$ cat src/rtl/fetch_queue.sv
// Instruction-fetch front end: owns the PC, prefetches imem words into a
// DEPTH-entry circular queue and hands {pc, instr} to decode over valid/ready.
module fetch_queue #(
  parameter int               XLEN     = 32,
  parameter int               DEPTH    = 4,
  parameter logic [XLEN-1:0]  RESET_PC = '0
) (
  input  logic            clk,
  input  logic            reset,
  output logic [XLEN-1:0] imem_addr,
  input  logic [XLEN-1:0] imem_data,
  input  logic            imem_rdy,
  input  logic            redirect_valid,
  input  logic [XLEN-1:0] redirect_pc,
  output logic            instr_valid,
  output logic [XLEN-1:0] instr_data,
  output logic [XLEN-1:0] instr_pc,
  input  logic            instr_ready,
  output logic            fetch_err
);

  localparam int AW = $clog2(DEPTH);
  localparam int CW = AW + 1;

  logic [XLEN-1:0] pc;
  logic [AW-1:0]   wr_ptr;
  logic [AW-1:0]   rd_ptr;
  logic [CW-1:0]   count;
  logic [XLEN-1:0] q_pc   [DEPTH];
  logic [XLEN-1:0] q_data [DEPTH];
  logic            full;
  logic            pop;
  logic            push;

  assign imem_addr   = pc;
  assign full        = (count == CW'(DEPTH));
  assign instr_valid = (count != '0);
  assign instr_data  = instr_valid ? q_data[rd_ptr] : '0;
  assign instr_pc    = instr_valid ? q_pc[rd_ptr]   : '0;

  // A redirect kills both sides of the handshake; a full queue still
  // accepts a word when the head leaves in the same cycle.
  assign pop  = instr_valid & instr_ready & ~redirect_valid;
  assign push = imem_rdy & ~redirect_valid & (~full | pop);

  always_ff @(posedge clk or posedge reset) begin
    if (reset) begin
      pc        <= RESET_PC;
      wr_ptr    <= '0;
      rd_ptr    <= '0;
      count     <= '0;
      fetch_err <= 1'b0;
    end else if (redirect_valid) begin
      pc        <= {redirect_pc[XLEN-1:2], 2'b00};
      wr_ptr    <= '0;
      rd_ptr    <= '0;
      count     <= '0;
      fetch_err <= |redirect_pc[1:0];
    end else begin
      fetch_err <= 1'b0;
      if (push) begin
        wr_ptr <= wr_ptr + AW'(1);
        pc     <= pc + XLEN'(4);
      end
      if (pop) begin
        rd_ptr <= rd_ptr + AW'(1);
      end
      case ({push, pop})
        2'b10:   count <= count + CW'(1);
        2'b01:   count <= count - CW'(1);
        default: count <= count;
      endcase
    end
  end

  // Storage needs no reset: entries are only visible through count.
  always_ff @(posedge clk) begin
    if (push) begin
      q_pc[wr_ptr]   <= pc;
      q_data[wr_ptr] <= imem_data;
    end
  end

endmodule

$ cat config.mk
export PLATFORM = asap7
export DESIGN_NAME = fetch_queue
export DESIGN_NICKNAME = d
export VERILOG_FILES = /design/src/rtl/fetch_queue.sv
export SDC_FILE = /design/constraint.sdc
export NUM_CORES = 1
export LEC_CHECK = 0
export BUFFER_PORTS_ARGS = -buffer_cell BUFx2_ASAP7_75t_R
export CORE_ASPECT_RATIO = 0.7
export CORE_MARGIN = 1
export CORE_UTILIZATION = 40
export CORNER = WC
export CTS_CLUSTER_DIAMETER = 20
export DETAILED_ROUTE_END_ITERATION = 8
export GPL_TIMING_DRIVEN = 0
export PLACE_DENSITY = 0.71
export SYNTH_ARGS = -nofsm -noshare
export SYNTH_HDL_FRONTEND = slang
export SYNTH_SLANG_ARGS = --single-unit
export TNS_END_PERCENT = 5
$ cat constraint.sdc
# times in ps, capacitances in fF
create_clock -name clk -period 620 [get_ports clk]
set_input_delay 124 -clock clk [delete_from_list [all_inputs] [get_ports clk]]
set_output_delay 124 -clock clk [all_outputs]
set_load 1 [all_outputs]
Word level (Yosys, flattened, before mapping) --
Memories as Yosys holds them, arrays and structs flattened. Index checks and enable logic that the tools add are counted.
Word-level totals: word-level logic and storage cells 40, output and inout bits 98, input bits 69, memories kept 2, flip-flop bits (word level) 40, memory bits (writable) 256
Memories:
- q_data | words 4, bits a word 32, rd ports 1, clocked after memory_dff 0, wr ports 1, line 30 | logic [XLEN-1:0] q_data [DEPTH];
- q_pc | words 4, bits a word 32, rd ports 1, clocked after memory_dff 0, wr ports 1, line 29 | logic [XLEN-1:0] q_pc [DEPTH];
Operators by class: muxes and demuxes 13, equality and inequality tests 3, add/subtract/negate cells 5, bitwise gates (word level) 7, reductions and logical operators 5
Operators with widths (number):
- $mux W32 | 4
- $add A32 B3 Y32 const B | 1
- $mux W2 | 4
- $pmux W3 S2 | 1
- $reduce_bool A3 Y1 | 2
- $add A2 B1 Y2 const B | 2
- $and A1 B1 Y1 | 4
- $reduce_bool A2 Y1 | 2
- $add A3 B1 Y3 const B | 1
- $eq A3 B3 Y1 const B | 1
- $mux W1 | 3
- $mux W3 | 1
- $sub A3 B1 Y3 const B | 1
- $eq A2 B1 Y1 const B | 1
- $eq A2 B2 Y1 const B | 1
- $not A1 Y1 | 2
- $reduce_or A2 Y1 | 1
- $or A1 B1 Y1 | 1

Longest topological paths before layout --
Gate-level depths: netlist of the first run.
word-level depth 8, mapped depth 9, mapped depth without buffers 5

Worst setup path before layout of the first run --
Ideal clock, no wire load.
kind register to register, start reg pc[4] (netlist: imem_addr[4]), end reg pc[31] (netlist: imem_addr[31]), library setup time 10.6 ps, setup slack 97.9 ps, required time 609.4 ps, arrival 511.5 ps, buffers on the path 3, cell stages (with the launch flop) 9, clock period less this slack 522.1 ps, cells stage by stage DFFASRHQNx1 -> BUFx6f -> OR5x1 -> BUFx3 -> OR4x1 -> OR4x1 -> OR4x1 -> OA211x2 -> BUFx6f
Between the ends: cells in the longest elaborated chain, start to end 3
Ends and longest elaborated chain:
- start: declaration | line 25 | logic [XLEN-1:0] pc;
- start signal: assignment | line 54 | pc <= {redirect_pc[XLEN-1:2], 2'b00};
- start signal: assignment | line 63 | pc <= pc + XLEN'(4);
- $add A32 B3 Y32 | line 63
- $mux W32 | line 61 | if (push) begin
- $mux W32 | line 53 | end else if (redirect_valid) begin
Every way passes these cells. The select of a mux whose other input is x is not followed. A chain may end at the register's enable or synchronous reset.

Worst setup path in the final report of the first run --
start reg rd_ptr[1], end out instr_pc[11]
Between the ends: cells in the longest elaborated chain, start to end 2
Ends and longest elaborated chain:
- start: declaration | line 27 | logic [AW-1:0] rd_ptr;
- start signal: assignment | line 66 | rd_ptr <= rd_ptr + AW'(1);
- $mem_v2 Z4 W32
- $mux W32 | line 39 | assign instr_pc = instr_valid ? q_pc[rd_ptr] : '0;
- end: declaration | line 17 | output logic [XLEN-1:0] instr_pc,
Every way passes these cells.

==> results of run 1 <==
[registers in the layout, summed over array words and instances, names as in the netlist]
signal / count
rd_ptr: 2
q_data: 128
wr_ptr: 2
q_pc: 120
fetch_err: 1
count: 3
imem_addr: 30
[synthesized netlist by cell type, types with 2 or more instances]
master       count  area [µm²]
AOI21x1          2       0.233
AO21x1         156        13.6
OR3x1           20        1.75
OA21x2         189        19.3
AND2x2          91        7.96
DFFASRHQNx1     38        14.4
OR4x1           22        2.25
NAND2x1        248        21.7
XNOR2x1          5       0.875
BUFx3            2       0.175
OAI21x1          7       0.816
OR2x2            4       0.350
AND3x1          12        1.05
NOR3x1           2       0.321
DFFHQNx1       248        72.3
OR5x1            7       0.816
NOR2x1          63        5.51
INVx1          169        7.39
OA211x2        128        14.9
XNOR2x2         21        3.37
BUFx2          129        9.40
BUFx6f           2       0.292
[critical path, delay by kind of cell (launching register included)]
kind	cells	cell delay [ps]
flip-flops	1	86
AO/OA/AOI/OAI	2	110
buffers and inverters	4	164
[cell type report]
type / instances / area, µm² / area share
Tie cell: 42 / 1.84 / 0.00810
Clock buffer: 27 / 6.82 / 0.0301
Inverter: 169 / 7.44 / 0.0328
Clock inverter: 2 / 0.146 / 0.000643
Buffer: 133 / 11.3 / 0.0499
Timing Repair Buffer: 162 / 12.2 / 0.0537
Multi-Input combinational cell: 980 / 95.3 / 0.420
Tap cell: 171 / 4.99 / 0.0220
Sequential cell: 286 / 86.7 / 0.382
[stage by stage]
stage          worst slack (ps)  utilization  cells  hold WS, ps
2_1_floorplan              97.9            -   1611         94.2
6_report                   12.2        0.464   1972         11.2
4_1_cts                  -0.197        0.463   1972         6.19
5_1_grt                  -0.700        0.464   1972         4.23
3_5_place_dp               46.9        0.447   1944         95.9
3_3_place_gp               48.3        0.446   1942         95.9
[power by group]
| group | internal (mW) | switching, mW |
|---|---|---|
| clock | 0.180 | 0.150 |
| sequential | 0.627 | 0.0715 |
| combinational | 0.224 | 0.163 |
| total | 1.03 | 0.384 |
[how the worst min path moves through the flow]
| stage | startpoint | slack [ps] | end | cells after the start |
|---|---|---|---|---|
| finish | reset | 11 | fetch_err | 2 |
| global route | reset | 4 | fetch_err | 2 |
| CTS | reset | 6 | fetch_err | 2 |
| detailed placement | q_data[3][8] | 96 | q_data[3][8] | 2 |
| global placement | q_data[1][23] | 96 | q_data[1][23] | 2 |
| floorplan | q_data[1][10] | 94 | q_data[1][10] | 2 |
[repair_timing]
action / in CTS / in global routing
endpoints found under the hold margin: 0 / 0
setup endpoints to repair: 63 / 62
resized for setup: 50 / 15
[cell families after synthesis]
logic type             Yosys count  synth area share
AO/OA/AOI/OAI                  484             0.247
AND/OR/NAND/NOR                470             0.210
buffers and inverters          303            0.0871
flip-flops                     286             0.435
XOR/XNOR                        26            0.0213
other                            2          0.000439
[layer usage]
layer / vias to the layer above / global-route usage
M1: 5521 / -
M2: 8180 / 0.257
M3: 990 / 0.180
M4: 151 / 0.0244
M5: 0 / 0.0199
M6: 0 / 0
M7: - / 0
==> flow_metrics.env, run 1 <==
export IMPL_worstPathArrival_ps=484
export IMPL_required_ps=496
export IMPL_r2r_start="imem_addr[3]"
export IMPL_rsz0062_at_grt="yes"
export IMPL_num_fill_cells=2516
export IMPL_syn_area_per_cell_um2=0.127
export IMPL_final_common_cell="BUFx2"
export IMPL_cp_slowest_stage_delay_ps=86
export IMPL_diodes=0
export IMPL_crit_top_cell="BUFx2"
export IMPL_relSlewSlack=0.580
export IMPL_cp_max_fo=10
export IMPL_reg2reg_to="imem_addr[31]"
export IMPL_vias=14842
export IMPL_detail_route_antenna_nets=0
export IMPL_place_area_um2=218
export IMPL_coreArea_um2=489
export IMPL_wl_m4_um=563
export IMPL_ctsHoldBuffers=0
export IMPL_crit_start="rd_ptr[1]"
export IMPL_worstPathCellList="BUFx4f -> INVx3 -> BUFx2 -> OA211x2 -> OA21x2 -> BUFx2"
export IMPL_grt_overflow=0
export IMPL_regToRegSetupSlack_ps=28
export IMPL_cts_made_buffers=17
export IMPL_min_period_ps=608
export IMPL_track_usage=0.0984
export IMPL_drtIter0Drc=287
export IMPL_drt_first_pass_iters=4
export IMPL_fp_dieH_um=20.7
export IMPL_dieArea_um2=593
export IMPL_fmax_ghz=1.65
export IMPL_m3WireLength_um=2180
export IMPL_nNetsFinal=1860
export IMPL_insertion_delay_ps=123
export IMPL_top_layer="M5"
export IMPL_path_clk_slew_ps=24
export IMPL_cts_tree="done"
export IMPL_cts_setup_buffers=0
export IMPL_grt_pass1_vias=13306
export IMPL_critPathKind="flip-flop to output port"
export IMPL_critPathCaptureType="output port"
export IMPL_syn_area_um2=199
export IMPL_wl_per_cell_um=2.53
export IMPL_setup_tns_ps=0
export IMPL_cellPowerDensity_nw_per_um2=6250
export IMPL_ir_drop_uv=2300
export IMPL_drc_errors=0
export IMPL_slowest_stage="DFFASRHQNx1"
export IMPL_setup_viol=0
export IMPL_setup_worst_path_start_class="flip-flop"
export IMPL_drv_cap=0
export IMPL_wirelength_um=4990
export IMPL_rr_worst_depth=7
export IMPL_clockBufferDepth=3
export IMPL_ys_types=28
export IMPL_viasPerCell=7.53
export IMPL_synth_seq_cells=286
export IMPL_layout_common_cells="BUFx2 (256), NAND2x1 (248), DFFHQNx1 (248)"
export IMPL_outcome="complete, no violations"
export IMPL_final_area_um2=227
export IMPL_async_flop_share=0.133
export IMPL_endpoint="instr_pc[11]"
export IMPL_power_mw=1.42
export IMPL_hold_viol_final=0
export IMPL_static_leakage_power_nw=2750
export IMPL_worst_slew_pin_slew_ps=134
export IMPL_skew_ps=11.7
export IMPL_drive_gt1_frac=0.422
export IMPL_synth_seq_area_share=0.435
export IMPL_ioPinCount=167
export IMPL_place_port_buffers=160
export IMPL_finalCritPeriodShare=0.980
export IMPL_dieWidth_um=28.7
export IMPL_syn2layout_area_growth_pct=13.7
export IMPL_cts_root_buf="BUFx8"
export IMPL_ctsHtreeMaxLevel=1
export IMPL_hold_path_class="input pin to asynchronous set/reset pin"
export IMPL_synthCells=1571
export IMPL_grt_pass1_wl_um=7440
export IMPL_routabilityCongestion=0.568
export IMPL_ys_flop_type="DFFHQNx1"
export IMPL_grt_max_degree=24
export IMPL_start_util=0.408
export IMPL_clock_sinks=286
export IMPL_wl_m2_um=2070
export IMPL_drv_slew=0
export IMPL_rows=68
export IMPL_ys_warn_count=1
export IMPL_dp_hpwl_um=3620
Power figures use the tool's default switching activity.
==> inputs of run 2 (changes only) <==
CORE_MARGIN = 2.5   (was 1)
PLACE_DENSITY = not set   (was 0.71)
clock period = 630 ps   (was 620 ps; I/O delays follow)
==> run 2 against run 1 <==
Net effect: die area up 26%; core utilization down 0.066 points; register-to-register slack better by 2 ps; global-route usage down 1.5 points; combinational power down 2%; design area down 0.14%; non-clock buffer count unchanged; count of clock-buffer cells in the layout down 2; hold slack better by 14 ps; power down 1.5%.
==> flow_metrics.env, run 2 (same netlist as run 1, synthesis figures left out) <==
export IMPL_worst_slew_pin_slew_ps=144
export IMPL_layout_common_cells="BUFx2 (260), NAND2x1 (248), DFFHQNx1 (248)"
export IMPL_path_clk_slew_ps=24
export IMPL_ioPinCount=167
export IMPL_drv_cap=0
export IMPL_drc_errors=0
export IMPL_grt_overflow=0
export IMPL_grt_pass1_wl_um=7830
export IMPL_rows=68
export IMPL_drt_first_pass_iters=4
export IMPL_pre_cts_slack_ps=41.7
export IMPL_grt_pass1_vias=13052
export IMPL_drtIter0Drc=225
export IMPL_largest_reg_flops=128
export IMPL_clock_sinks=286
export IMPL_routabilityCongestion=0.552
export IMPL_required_ps=504
export IMPL_slowest_stage="DFFASRHQNx1"
export IMPL_drv_slew=0
export IMPL_rsz0062_at_grt="yes"
export IMPL_multiInputGateArea_um2=95.3
export IMPL_critPathCaptureType="output port"
export IMPL_cp_max_fo=10
export IMPL_setup_viol=0
export IMPL_critPathKind="flip-flop to output port"
export IMPL_relSlewSlack=0.551
export IMPL_cts_root_buf="BUFx8"
export IMPL_diodes=0
export IMPL_clockBufferDepth=3
export IMPL_final_common_cell="BUFx2"
export IMPL_track_usage=0.0830
export IMPL_hold_viol_final=0
export IMPL_outcome="complete, no violations"
export IMPL_nNetsFinal=1860
export IMPL_syn2layout_area_growth_pct=13.6
export IMPL_final_setup_worst_slack_ps=12.2
export IMPL_grt_max_degree=25
export IMPL_start_util=0.408
export IMPL_min_period_ps=618
export IMPL_insertion_delay_ps=122
export IMPL_worstPathArrival_ps=492
export IMPL_cellPowerDensity_nw_per_um2=6170
export IMPL_wl_m2_um=2360
export IMPL_wl_m4_um=513
export IMPL_finalCritPeriodShare=0.981
export IMPL_dp_hpwl_um=3930
export IMPL_ir_drop_uv=2570
export IMPL_cp_slowest_stage_delay_ps=81
export IMPL_static_leakage_power_nw=2740
export IMPL_critPathBufInv=4
export IMPL_hold_path_class="input pin to asynchronous set/reset pin"
export IMPL_viasPerCell=7.48
export IMPL_cts_setup_buffers=0
export IMPL_worstPathCellList="BUFx2 -> BUFx6f -> BUFx6f -> NAND2x1 -> OA211x2 -> OA21x2 -> BUFx2"
export IMPL_setup_worst_path_start_class="flip-flop"
export IMPL_vias=14747
export IMPL_cts_tree="done"
export IMPL_cts_made_buffers=17
export IMPL_ctsHtreeMaxLevel=1
export IMPL_wl_per_cell_um=2.72
export IMPL_wirelength_um=5360
export IMPL_path_delay_family="buffers and inverters"
export IMPL_num_fill_cells=2612
export IMPL_drive_gt1_frac=0.422
export IMPL_ctsHoldBuffers=0
export IMPL_regArea_um2=86.7
export IMPL_m3WireLength_um=2260
export IMPL_fmax_ghz=1.62
export IMPL_regMostFlops="q_data"
export IMPL_coreArea_um2=489
export IMPL_regToRegSetupSlack_ps=30
export IMPL_dieArea_um2=750
export IMPL_skew_ps=10.3
export IMPL_fp_dieH_um=23.7
export IMPL_fin_hold_ws_ps=25.2
export IMPL_place_port_buffers=160
export IMPL_dieWidth_um=31.7
export IMPL_detail_route_antenna_nets=0
run 2: report_power, final:
group	switching, mW	internal, mW
sequential	0.0694	0.617
combinational	0.160	0.220
clock	0.151	0.177
run 2: layer usage:
metal | up-vias | global-route usage | part of all wire
M6 | 0 | 0 | 0
M4 | 158 | 0.0268 | 0.096
M1 | 5524 | - | -
M5 | 0 | 0.0193 | 0.042
M3 | 822 | 0.150 | 0.42
M7 | - | 0 | 0
M2 | 8243 | 0.210 | 0.44
run 2: worst reg2reg max path, stage by stage (launching register included):
cell and delay, ps:
DFFASRHQNx1 133, OR5x1 81, BUFx3 43, OR4x1 94, OR4x1 91, OR4x1 63
OA211x2 57, BUFx6f 27
run 2: final cells by class:
cell class | instances | area share
Timing Repair Buffer | 162 | 0.0533
Clock buffer | 25 | 0.0294
Multi-Input combinational cell | 980 | 0.421
Clock inverter | 4 | 0.00167
Buffer | 133 | 0.0491
Tap cell | 171 | 0.0220
Sequential cell | 286 | 0.383
Tie cell | 42 | 0.00811
Inverter | 169 | 0.0328
run 2: path summary, 6_finish.rpt:
kind | end | start | depth (start not counted)
worst max-delay path | instr_pc[23] | rd_ptr[0] | 7
worst min-delay path | imem_addr[16] | reset | 2
worst max register to register | imem_addr[31] | imem_addr[3] | 7
worst min register to register | q_data[1][23] | q_data[1][23] | 2
max in group asynchronous | imem_addr[28] | reset | 3
min in group clk | imem_addr[14] | redirect_pc[14] | 2
run 2: through the flow:
stage | cell area (µm²) | std cells | setup TNS (ps) | power [mW] | utilization
6_report | 226 | 1972 | 0 | 1.40 | 0.463
5_1_grt | 226 | 1972 | -22.7 | 1.44 | 0.463
4_1_cts | 226 | 1972 | 0 | 1.40 | 0.463
3_5_place_dp | 218 | 1944 | 0 | 1.08 | 0.447
3_3_place_gp | 218 | 1942 | 0 | 1.07 | 0.446
2_1_floorplan | 201 | 1611 | 0 | 1.01 | -
run 2: repair_timing:
action | in CTS | in global routing
setup endpoints to repair | 63 | 39
endpoints found under the hold margin | 0 | 0
resized for setup | 50 | 9
==> inputs of run 3 (changes only) <==
CTS_BUF_LIST = BUFx16f_ASAP7_75t_R   (was not set)
==> run 3 against run 2 <==
Net effect: cell count unchanged; combinational power about the same; critical path depth is the same; setup slack better by 0.92 ps; die area did not move; sequential cell count stayed put; non-clock buffer count unchanged; clock skew shrank 1.7 ps; first-iteration DRC count rose by 7.6%; largest cell class unchanged; highest routed layer unchanged.
==> flow_metrics.env, run 3 (same netlist as run 1, synthesis figures left out) <==
export IMPL_routabilityCongestion=0.552
export IMPL_setup_worst_path_start_class="flip-flop"
export IMPL_drtIter0Drc=242
export IMPL_drive_gt1_frac=0.420
export IMPL_dieWidth_um=31.7
export IMPL_grt_pass1_vias=13015
export IMPL_path_delay_family="buffers and inverters"
export IMPL_cts_root_buf="BUFx16f"
export IMPL_hold_viol_final=0
export IMPL_skew_ps=8.60
export IMPL_worstPathCellList="BUFx2 -> BUFx3 -> BUFx3 -> NAND2x1 -> OA211x2 -> OA21x2 -> BUFx2"
export IMPL_grt_max_degree=25
export IMPL_drv_slew=0
export IMPL_start_util=0.408
export IMPL_seq_power_share=0.495
export IMPL_diodes=0
export IMPL_detail_route_antenna_nets=0
export IMPL_regMostFlops="q_data"
export IMPL_cp_max_fo=10
export IMPL_hold_path_class="input pin to asynchronous set/reset pin"
export IMPL_syn2layout_area_growth_pct=13.1
export IMPL_finalCritPeriodShare=0.979
export IMPL_dieArea_um2=750
export IMPL_path_clk_slew_ps=23
export IMPL_relSlewSlack=0.545
export IMPL_rr_worst_depth=7
export IMPL_static_leakage_power_nw=2710
export IMPL_drt_first_pass_iters=5
export IMPL_ir_drop_uv=3430
export IMPL_viasPerCell=7.47
export IMPL_vias=14729
export IMPL_clock_sinks=286
export IMPL_cellPowerDensity_nw_per_um2=6160
export IMPL_ctsHtreeMaxLevel=1
export IMPL_nNetsFinal=1860
export IMPL_grt_pass1_wl_um=7820
export IMPL_outcome="complete, no violations"
export IMPL_rsz0062_at_grt="yes"
export IMPL_utilization=0.461
export IMPL_r2r_start="imem_addr[3]"
export IMPL_ioPinCount=167
export IMPL_critPathKind="flip-flop to output port"
export IMPL_place_port_buffers=160
export IMPL_cp_slowest_stage_delay_ps=80
export IMPL_place_area_um2=218
export IMPL_rows=68
export IMPL_swShare=0.276
export IMPL_drc_errors=0
export IMPL_drv_cap=0
export IMPL_cts_tree="done"
export IMPL_insertion_delay_ps=98
export IMPL_largest_reg_flops=128
export IMPL_critPathBufInv=4
export IMPL_cts_made_buffers=17
export IMPL_switching_power_uw=383
export IMPL_final_area_um2=226
export IMPL_slowest_stage="DFFASRHQNx1"
export IMPL_setup_tns_ps=0
export IMPL_critPathCaptureType="output port"
export IMPL_reg2reg_to="imem_addr[31]"
export IMPL_p_int_mw=1.00
export IMPL_wl_per_cell_um=2.72
export IMPL_pwr_share_clk=0.231
export IMPL_clockBufferDepth=3
export IMPL_coreArea_um2=489
export IMPL_setup_viol=0
export IMPL_regToRegSetupSlack_ps=37
export IMPL_layout_common_cells="BUFx2 (269), NAND2x1 (248), DFFHQNx1 (248)"
export IMPL_power_mw=1.39
export IMPL_final_common_cell="BUFx2"
export IMPL_pwr_share_comb=0.274
export IMPL_min_period_ps=617
export IMPL_worst_slew_pin_slew_ps=146
export IMPL_wirelength_um=5360
export IMPL_track_usage=0.0829
export IMPL_fmax_ghz=1.62
export IMPL_worstPathArrival_ps=491
export IMPL_dp_hpwl_um=3930
export IMPL_grt_overflow=0
export IMPL_fp_dieH_um=23.7
export IMPL_required_ps=504
==> run 3: cell type report <==
class,count,area [µm²]
tie cells,42,1.84
multi-input cells,980,95.3
plain buffers,133,10.5
repair buffers,162,12.1
fillers,2625,263
well taps,171,4.99
clock buffers,19,6.09
clock inverters,10,0.700
flip-flops and latches,286,86.7
inverters,169,7.42
==> run 3: worst max-delay path by stage <==
stage	endpoint	from	cells after the start	slack, ps
floorplan	imem_addr[31]	imem_addr[4]	8	108
global placement	q_data[3][24]	redirect_valid	8	43
detailed placement	q_data[3][24]	redirect_valid	8	42
CTS	instr_data[30]	count[1]	7	-5
global route	instr_pc[5]	rd_ptr[0]	7	-0.8
finish	instr_pc[12]	rd_ptr[0]	7	13
==> run 3: power groups by stage <==
stage	Clock, mW	Combinational (mW)	Sequential [mW]
floorplan	0	0.315	0.694
global placement	0	0.374	0.700
detailed placement	0	0.378	0.700
CTS	0.325	0.381	0.688
global route	0.337	0.403	0.694
finish	0.321	0.380	0.687
==> run 3: what timing repair did <==
item                                    in CTS  in global routing
hold buffers                                 0                  0
setup buffers                                0                  0
endpoints found under the setup margin      62                 59
gates resized for setup                     24                  6
==> run 3: per-stage QoR <==
step | hold WS (ps) | setup WS, ps | std cells
after floorplan | 94.2 | 108 | 1611
after global routing | 47.0 | -0.776 | 1972
after detailed placement | 96.0 | 41.7 | 1944
final | 48.6 | 13.2 | 1972
after global placement | 95.9 | 43.2 | 1942
after CTS | 45.6 | -4.99 | 1973
==> run 3: metal layers <==
layer	vias to the layer above	wire length, µm	track usage
M1	5525	-	-
M2	8208	2350	0.210
M3	848	2260	0.149
M4	148	522	0.0274
M5	0	218	0.0189
M6	0	0	0
M7	-	0	0
